--- src/rtl/instr_fetch_if.sv ---
// instr_fetch_if: fetch-stage bundle carrying the byte memory port, the decode handshake and the execute redirect
//   mem_addr/mem_rd/mem_data/mem_ack  byte read port (fetch is master)
//   ir/ir_pc/ir_len/ir_valid/ir_ready instruction word delivered to decode
//   redirect/redirect_pc              flush and restart request from execute
interface instr_fetch_if;
  logic [31:0] mem_addr;
  logic        mem_rd;
  logic [7:0]  mem_data;
  logic        mem_ack;
  logic [31:0] ir;
  logic [31:0] ir_pc;
  logic [1:0]  ir_len;
  logic        ir_valid;
  logic        ir_ready;
  logic        redirect;
  logic [31:0] redirect_pc;
  modport master (
    output mem_addr, mem_rd, ir, ir_pc, ir_len, ir_valid,
    input  mem_data, mem_ack, ir_ready, redirect, redirect_pc
  );
  modport slave (
    input  mem_addr, mem_rd, ir, ir_pc, ir_len, ir_valid,
    output mem_data, mem_ack, ir_ready, redirect, redirect_pc
  );
endinterface

--- src/rtl/instr_fetch.sv ---
// instr_fetch: 65C02 fetch stage; reads the reset vector, then fetches and assembles opcode+operand bytes for decode
//   i_clk  clock, i_rst async active-high reset
//   bus    instr_fetch_if.master: byte memory port, decode valid/ready handshake, execute redirect
module instr_fetch #(
  parameter logic [31:0] RESET_VECTOR = 32'h0000FFFC
) (
  input  logic          i_clk,
  input  logic          i_rst,
  instr_fetch_if.master bus
);
  typedef enum logic [2:0] {VEC_LO, VEC_HI, FETCH, HOLD, DRAIN} state_t;
  state_t      state, nxt;
  logic [31:0] pc, pc_d, addr_d, ir_d, ir_pc_d;
  logic [1:0]  idx, idx_d, len_d, cur_len;
  logic        rd_d, valid_d;
  function automatic logic [1:0] len_of(input logic [7:0] op);
    return (op == 8'h00 || op == 8'h40 || op == 8'h60) ? 2'd1 :
           (op == 8'h20) ? 2'd3 :
           (op[3:0] == 4'h3 || op[3:0] == 4'h8 || op[3:1] == 3'b101) ? 2'd1 :
           (op[3:2] == 2'b11 || (op[3:0] == 4'h9 && op[4])) ? 2'd3 : 2'd2;
  endfunction
  // Length is decided by the opcode byte itself while it is being accepted.
  assign cur_len = (idx == 2'd0) ? len_of(bus.mem_data) : bus.ir_len;
  always_comb begin
    nxt     = state;
    pc_d    = pc;
    idx_d   = idx;
    addr_d  = bus.mem_addr;
    rd_d    = bus.mem_rd;
    ir_d    = bus.ir;
    ir_pc_d = bus.ir_pc;
    len_d   = bus.ir_len;
    valid_d = bus.ir_valid;
    case (state)
      VEC_LO:
        if (!bus.mem_rd) rd_d = 1'b1;
        else if (bus.mem_ack) begin
          pc_d   = {24'h0, bus.mem_data};
          addr_d = RESET_VECTOR + 32'd1;
          nxt    = VEC_HI;
        end
      VEC_HI:
        if (bus.mem_ack) begin
          pc_d   = {16'h0, bus.mem_data, pc[7:0]};
          addr_d = {16'h0, bus.mem_data, pc[7:0]};
          nxt    = FETCH;
        end
      FETCH:
        if (bus.mem_ack) begin
          if (idx == 2'd0) begin
            ir_d    = {24'h0, bus.mem_data};
            ir_pc_d = pc;
            len_d   = cur_len;
          end else ir_d[{idx, 3'b000} +: 8] = bus.mem_data;
          pc_d   = pc + 32'd1;
          addr_d = pc + 32'd1;
          if (idx == cur_len - 2'd1) begin
            valid_d = 1'b1;
            rd_d    = 1'b0;
            nxt     = HOLD;
          end else idx_d = idx + 2'd1;
        end
      HOLD:
        if (bus.ir_ready) begin
          valid_d = 1'b0;
          rd_d    = 1'b1;
          addr_d  = pc;
          idx_d   = 2'd0;
          nxt     = FETCH;
        end
      DRAIN: begin
        if (bus.redirect) pc_d = bus.redirect_pc;
        if (bus.mem_ack) begin
          addr_d = bus.redirect ? bus.redirect_pc : pc;
          nxt    = FETCH;
        end
      end
      default: nxt = VEC_LO;
    endcase
    // Redirect overrides any byte captured this cycle; an unacked read must complete before the address may move.
    if (bus.redirect && (state == FETCH || state == HOLD)) begin
      ir_d    = bus.ir;
      ir_pc_d = bus.ir_pc;
      len_d   = bus.ir_len;
      valid_d = 1'b0;
      pc_d    = bus.redirect_pc;
      idx_d   = 2'd0;
      rd_d    = 1'b1;
      nxt     = (!bus.mem_rd || bus.mem_ack) ? FETCH : DRAIN;
      addr_d  = (!bus.mem_rd || bus.mem_ack) ? bus.redirect_pc : bus.mem_addr;
    end
  end
  always_ff @(posedge i_clk or posedge i_rst)
    if (i_rst) begin
      state        <= VEC_LO;
      pc           <= '0;
      idx          <= '0;
      bus.mem_addr <= RESET_VECTOR;
      bus.mem_rd   <= 1'b0;
      bus.ir       <= '0;
      bus.ir_pc    <= '0;
      bus.ir_len   <= '0;
      bus.ir_valid <= 1'b0;
    end else begin
      state        <= nxt;
      pc           <= pc_d;
      idx          <= idx_d;
      bus.mem_addr <= addr_d;
      bus.mem_rd   <= rd_d;
      bus.ir       <= ir_d;
      bus.ir_pc    <= ir_pc_d;
      bus.ir_len   <= len_d;
      bus.ir_valid <= valid_d;
    end
endmodule
--- src/flat_wrapper.sv ---
// flat-port wrapper written by rule: the top's interface ports become plain ports
module instr_fetch_flat 
#(
  parameter logic [31:0] RESET_VECTOR = 32'h0000FFFC
)
  (i_clk, i_rst, bus_mem_addr, bus_mem_rd, bus_ir, bus_ir_pc, bus_ir_len, bus_ir_valid, bus_mem_data, bus_mem_ack, bus_ir_ready, bus_redirect, bus_redirect_pc);
  instr_fetch_if bus_i ();
  input  logic i_clk;
  input  logic i_rst;
  output wire logic [$bits(bus_i.mem_addr)-1:0] bus_mem_addr;
  output wire logic [$bits(bus_i.mem_rd)-1:0] bus_mem_rd;
  output wire logic [$bits(bus_i.ir)-1:0] bus_ir;
  output wire logic [$bits(bus_i.ir_pc)-1:0] bus_ir_pc;
  output wire logic [$bits(bus_i.ir_len)-1:0] bus_ir_len;
  output wire logic [$bits(bus_i.ir_valid)-1:0] bus_ir_valid;
  input wire logic [$bits(bus_i.mem_data)-1:0] bus_mem_data;
  input wire logic [$bits(bus_i.mem_ack)-1:0] bus_mem_ack;
  input wire logic [$bits(bus_i.ir_ready)-1:0] bus_ir_ready;
  input wire logic [$bits(bus_i.redirect)-1:0] bus_redirect;
  input wire logic [$bits(bus_i.redirect_pc)-1:0] bus_redirect_pc;
  assign bus_mem_addr = bus_i.mem_addr;
  assign bus_mem_rd = bus_i.mem_rd;
  assign bus_ir = bus_i.ir;
  assign bus_ir_pc = bus_i.ir_pc;
  assign bus_ir_len = bus_i.ir_len;
  assign bus_ir_valid = bus_i.ir_valid;
  assign bus_i.mem_data = bus_mem_data;
  assign bus_i.mem_ack = bus_mem_ack;
  assign bus_i.ir_ready = bus_ir_ready;
  assign bus_i.redirect = bus_redirect;
  assign bus_i.redirect_pc = bus_redirect_pc;
  instr_fetch #(.RESET_VECTOR(RESET_VECTOR)) u_core (.i_clk(i_clk), .i_rst(i_rst), .bus(bus_i));
endmodule
--- config.mk ---
export PLATFORM = asap7
export DESIGN_NAME = instr_fetch_flat
export DESIGN_NICKNAME = d
export VERILOG_FILES = /design/src/rtl/instr_fetch_if.sv /design/src/rtl/instr_fetch.sv /design/src/flat_wrapper.sv
export SDC_FILE = /design/constraint.sdc
export NUM_CORES = 1
export LEC_CHECK = 0
export BUFFER_PORTS_ARGS = -buffer_cell BUFx2_ASAP7_75t_R
export CORE_MARGIN = 1.5
export CORE_UTILIZATION = 58
export CORNER = TC
export DETAILED_ROUTE_END_ITERATION = 16
export GPL_ROUTABILITY_DRIVEN = 0
export PLACE_DENSITY = 0.93
export SYNTH_ARGS = -nofsm -noshare
export SYNTH_HDL_FRONTEND = slang
export SYNTH_SLANG_ARGS = --single-unit
--- constraint.sdc ---
# times in ps, capacitances in fF
create_clock -name i_clk -period 915 [get_ports i_clk]
set_clock_uncertainty 10 [all_clocks]
set_input_delay 183 -clock i_clk [delete_from_list [all_inputs] [get_ports i_clk]]
set_output_delay 183 -clock i_clk [all_outputs]
set_load 2 [all_outputs]
After elaboration in Yosys (flattened, before gate mapping):

Index checks and enable logic that the tools add are counted.

* equality and inequality tests: 24
* add/subtract/negate cells: 4
* shift operators: 2
* bitwise logic cells: 1
* reduce and logical (&&, ||, !) cells: 28
* mux-type cells: 46

Operators with widths (number)
* 2-to-1 mux 32 bit: 14
* case mux 32 bit (5 select lines): 1
* case mux 32 bit (4 select lines): 1
* adder 32 x 1 -> 32 bit (second input constant): 1
* bitwise mux 32 bit: 1
* variable shift 8 x 7 -> 32 bit (first input constant): 1
* variable part select 8 x 7 -> 32 bit: 1
* 2-to-1 mux 3 bit: 8
* equality test 8 x 7 -> 1 bit (second input constant): 2
* 2-to-1 mux 2 bit: 8
* AND reduction 4 bit: 4
* != test 3 x 2 -> 1 bit (second input constant): 4
* case mux 3 bit (4 select lines): 1
* AND reduction 5 bit: 2
* 2-to-1 mux 1 bit: 9
* != test 3 bit (second input constant): 3
* equality test 4 bit (second input constant): 2
* equality test 8 x 6 -> 1 bit (second input constant): 1
* logical NOT 8 bit: 1
* AND reduction 8 bit: 1
* nonzero test 4 bit: 2
* logical OR 1 bit: 7
* negator 5 -> 7 bit: 1
* equality test 3 x 2 -> 1 bit (second input constant): 2
* other kinds (24): 27

* input port bits: 45
* logic and storage cells: 115
* output and inout bits: 100
* register bits after elaboration: 137

Logic depth before layout (Yosys ltp):

* depth after elaboration: 14
* depth in mapped cells: 10
* gate-level depth less buffers: 6

Least setup slack after synthesis:

Ideal clock, no wire load.

* path type: input -> register
* from: input bus_redirect
* to: register, netlist name u_core.bus.mem_addr[22]
* setup time: 28.5 ps
* stages: 8
* data required time: 876.5 ps
* setup slack: 459.7 ps
* arrival time: 416.8 ps
* cells stage by stage: BUFx2 > NOR2x1 > NAND2x1 > OAI22x1 > OR3x1 > BUFx3 > BUFx3 > AOI22x1

* word-level cells in the longest chain between the ends: 4
* elaborated cells between the ends (all ways): 14
* those cells by class: eq/ne: 7; mux: 4; reduce/logical: 3

Ends and longest elaborated chain
* from (decl): RTL line flat_wrapper.sv:19 `input wire logic [$bits(bus_i.redirect)-1:0] bus_redirect;`
* 2-to-1 mux 32 bit
* 2-to-1 mux 32 bit: RTL line instr_fetch.sv:73 `if (bus.mem_ack) begin`
* case mux 32 bit (5 select lines): RTL line instr_fetch.sv:34 `case (state)`
* 2-to-1 mux 32 bit: RTL line instr_fetch.sv:81 `if (bus.redirect && (state == FETCH || state == HOLD)) begin`

Parallel ways exist; a longest one is shown, timed or not. The select of a mux whose other input is x is not followed.
A chain may end at the register's enable or synchronous reset.

Worst setup path in the final report:

* from: register u_core.state[2]
* to: register, netlist name u_core.bus.mem_addr[8]

* word-level cells in the longest chain between the ends: 5
* elaborated cells between the ends (all ways): 18
* those cells by class: eq/ne: 11; mux: 2; reduce/logical: 5

Ends and longest elaborated chain
* from (decl): RTL line instr_fetch.sv:12 `state_t state, nxt;`
* from (signal assigned): RTL line instr_fetch.sv:105 `state <= nxt;`
* equality test 3 x 2 -> 1 bit: RTL line instr_fetch.sv:34, instr_fetch.sv:81
* logical OR 1 bit: RTL line instr_fetch.sv:81
* logical AND 1 bit: RTL line instr_fetch.sv:81
* nonzero test 6 bit (no line), or another cell as far along
* AND reduction 8 bit (no line)

Parallel ways exist; a longest one is shown, timed or not.

==> results_dict.tcl <==
set metrics [dict create \
    ys_warn_count 1 \
    row_count 53 \
    fin_cells 1250 \
    cts_setup_buffers 0 \
    syn_area_um2 122 \
    drv_cap 0 \
    num_io_pins 145 \
    drc_errors 0 \
    grt_max_degree 76 \
    maxSlewViolCount 0 \
    crit_type "flop to flop" \
    yosysUniqueCellTypes 38 \
    rsz0062_at_grt "false" \
    ctsResizeCount 0 \
    antenna_left 0 \
    hp-start "u_core.bus.mem_addr[5]" \
    power_per_cell_area_nw_per_um2 8120 \
    grt_pass1_wl_um 4720 \
    worstSetupStartpointType "flop" \
    placedCellCount 1218 \
    synthCells 902 \
    rrSetupSlack_ps 301 \
    worst_pin_slew_ps 267 \
    ys_seq_area_share_pct 42.5 \
    timing_hold_violations_final 0 \
    cts_root_buf "BUFx4" \
    fillCellCount 955 \
    min_path_cells 1 \
    dp_hpwl_um 2230 \
    place_area_um2 136 \
    design.core.area_um2 207 \
    vias 10200 \
    finalCritPeriodShare_pct 67.1 \
    clk_pin_slew_worst_paths_ps 16 \
    ir_drop_mv 2.30 \
    wl_um 3080 \
    cp_data_required_time_ps 964 \
    cp-end-kind "flop" \
    cts_buffers 17 \
    grt_overflow 0 \
    syn2layout_area_growth_pct 16.1 \
    min_path_type "flop to flop" \
    max_freq_mhz 1630 \
    holdPathEnd "u_core.bus.mem_addr[5]" \
    rr_endpoint "u_core.bus.mem_addr[8]" \
    crit_start "u_core.state[2]" \
    viasPerCell 8.14 \
    port_buffers 144 \
    finalSetupTns_ps 0 \
    setup_viol 0 \
    grtUsageTotal_pct 12.0 \
    cts_tree "done" \
    status "finished, final reports clean" \
    slew_headroom_pct 16.6 \
    routedWlPerCell_um 2.46 \
    dieArea_um2 307 \
    min_period_ps 614 \
    floorplan.initialDensity_pct 59.0 \
    grt_pass1_vias 8834 \
    fin_util_pct 68.4 \
    hold_buffers 0 \
    clock-sinks 137 \
    cts_htree_levels 4 \
    crit_fanout 32 \
    ys_seq_elements 137 \
    syn-mean-instance-area_um2 0.135 \
    dieWidth_um 17.5 \
    first_iter_violations 354 \
    cts_buffer_depth 2 \
    cp_data_arrival_time_ps 663 \
    clock_latency_ps 85 \
    layout-drive-gt1-share_pct 30.9 \
    first_pass_iters 4 \
    p_leak_nw 96.2 \
    diodes 0 \
    r2r_start "u_core.state[2]" \
    r2r_cells 6 \
    stdcell_area_um2 142 \
    num-nets-final 1176 \
    fp.dieH_um 17.5 \
]
Yosys cell counts:
| library cell | n | share of area, % |
|---|---|---|
| BUFx6f | 2 | 0.24 |
| TIEHIx1 | 1 | 0.036 |
| OA31x2 | 4 | 0.72 |
| OAI22x1 | 5 | 0.60 |
| AND5x1 | 1 | 0.096 |
| OR5x1 | 2 | 0.19 |
| AOI211x1 | 2 | 0.29 |
| AOI221x1 | 3 | 0.50 |
| AO211x2 | 1 | 0.19 |
| OR3x1 | 46 | 3.3 |
| BUFx2 | 67 | 4.0 |
| AND4x1 | 5 | 0.42 |
| AO222x2 | 6 | 0.86 |
| OR2x2 | 12 | 0.86 |
| NOR3x1 | 1 | 0.13 |
| XNOR2x1 | 3 | 0.43 |
| AND3x1 | 45 | 3.2 |
| OAI21x1 | 38 | 3.6 |
| DFFASRHQNx1 | 137 | 43 |
| OR4x1 | 19 | 1.6 |
| BUFx3 | 4 | 0.29 |
| INVx1 | 138 | 4.9 |
| AO21x1 | 78 | 5.6 |
| AOI21x1 | 22 | 2.1 |
| OA22x2 | 11 | 1.3 |
| AOI22x1 | 23 | 2.7 |
| OA221x2 | 1 | 0.19 |
| XOR2x2 | 3 | 0.39 |
| NOR2x1 | 24 | 1.7 |
| OA211x2 | 19 | 1.8 |
| OA21x2 | 78 | 6.5 |
| AO221x1 | 10 | 1.2 |
| OA222x2 | 3 | 0.43 |
| AO22x1 | 3 | 0.32 |
| AND2x2 | 33 | 2.4 |
| NAND2x1 | 34 | 2.4 |
| XNOR2x2 | 3 | 0.39 |
| AO32x1 | 15 | 1.4 |
final cells by class:
cell class,instances,area (um^2),area share (%)
Timing Repair Buffer,147,10.8,7.59
Tie cell,137,5.99,4.23
Inverter,138,6.08,4.29
Tap cell,106,3.09,2.18
Clock inverter,11,1.24,0.874
Clock buffer,21,4.05,2.86
Sequential cell,137,51.9,36.6
Multi-Input combinational cell,553,58.6,41.3
power by group:
part | total [W] | leakage [nW] | switching, W | internal [W]
clock | 0.000174 | 7.26 | 0.0000767 | 0.0000974
combinational | 0.000607 | 65.5 | 0.000324 | 0.000283
sequential | 0.000370 | 23.4 | 0.0000782 | 0.000292
cells by family after synthesis:
| logic type | after synthesis | synth area share [%] |
|---|---|---|
| other | 1 | 0.0358 |
| AND/OR/NAND/NOR | 222 | 16.3 |
| buffers and inverters | 211 | 9.47 |
| flip-flops | 137 | 42.5 |
| AO/OA/AOI/OAI | 322 | 30.4 |
| XOR/XNOR | 9 | 1.22 |
worst max-delay path by stage:
stage                                    endpoint  slack [ps]  depth (start not counted)
after global placement     u_core.bus.mem_addr[8]         257                          7
after global routing       u_core.bus.mem_addr[8]         282                          6
after detailed placement  u_core.bus.mem_addr[10]         251                          7
after floorplan           u_core.bus.mem_addr[10]         178                          1
final                      u_core.bus.mem_addr[8]         301                          6
after CTS                 u_core.bus.mem_addr[10]         313                          6
placed cells by master (no fill, tap or decap), types with 33 or more instances in the layout:
master       Yosys  layout
OR3x1           46      46
OAI21x1         38      38
OA21x2          78      78
INVx1          138     137
BUFx2           67     145
TIEHIx1          1     137
AO21x1          78      78
NAND2x1         34      34
DFFASRHQNx1    137     137
AND3x1          45      45
AND2x2          33      33
routing by layer:
| metal | wire length (um) | vias to the layer above | track usage (%) | share of wire [%] |
|---|---|---|---|---|
| M4 | 574 | 154 | 4.00 | 19 |
| M5 | 128 | 6 | 3.32 | 4.2 |
| M7 | 0 | - | 0 | 0 |
| M3 | 1470 | 1211 | 23.4 | 48 |
| M1 | - | 3445 | - | - |
| M2 | 897 | 5355 | 28.2 | 29 |
| M6 | 7 | 0 | 0 | 0.23 |
per-stage QoR:
| stage | power (W) | setup WS [ps] | hold WS, ps |
|---|---|---|---|
| final | 0.00115 | 301 | 47.5 |
| after floorplan | 0.000857 | 178 | 45.2 |
| after global placement | 0.000961 | 257 | 47.2 |
| after CTS | 0.00115 | 313 | 46.8 |
| after global routing | 0.00119 | 282 | 48.9 |
| after detailed placement | 0.000972 | 251 | 47.3 |
state kept, by name, indices dropped and copies added (netlist names), 2 cells and up:
name                 flops
u_core.bus.ir_pc        32
u_core.bus.ir_len        2
u_core.bus.ir           32
u_core.bus.mem_addr     32
u_core.state             3
u_core.idx               2
u_core.pc               32
worst max-delay path, cell delays in order, from the launching register on:
cell and delay [ps]:
DFFASRHQNx1 103, INVx1 81, OR3x1 109, OAI22x1 49, NOR3x1 114, OA211x2 97
AOI22x1 17
No activity file was read; power rests on OpenSTA's default activity.
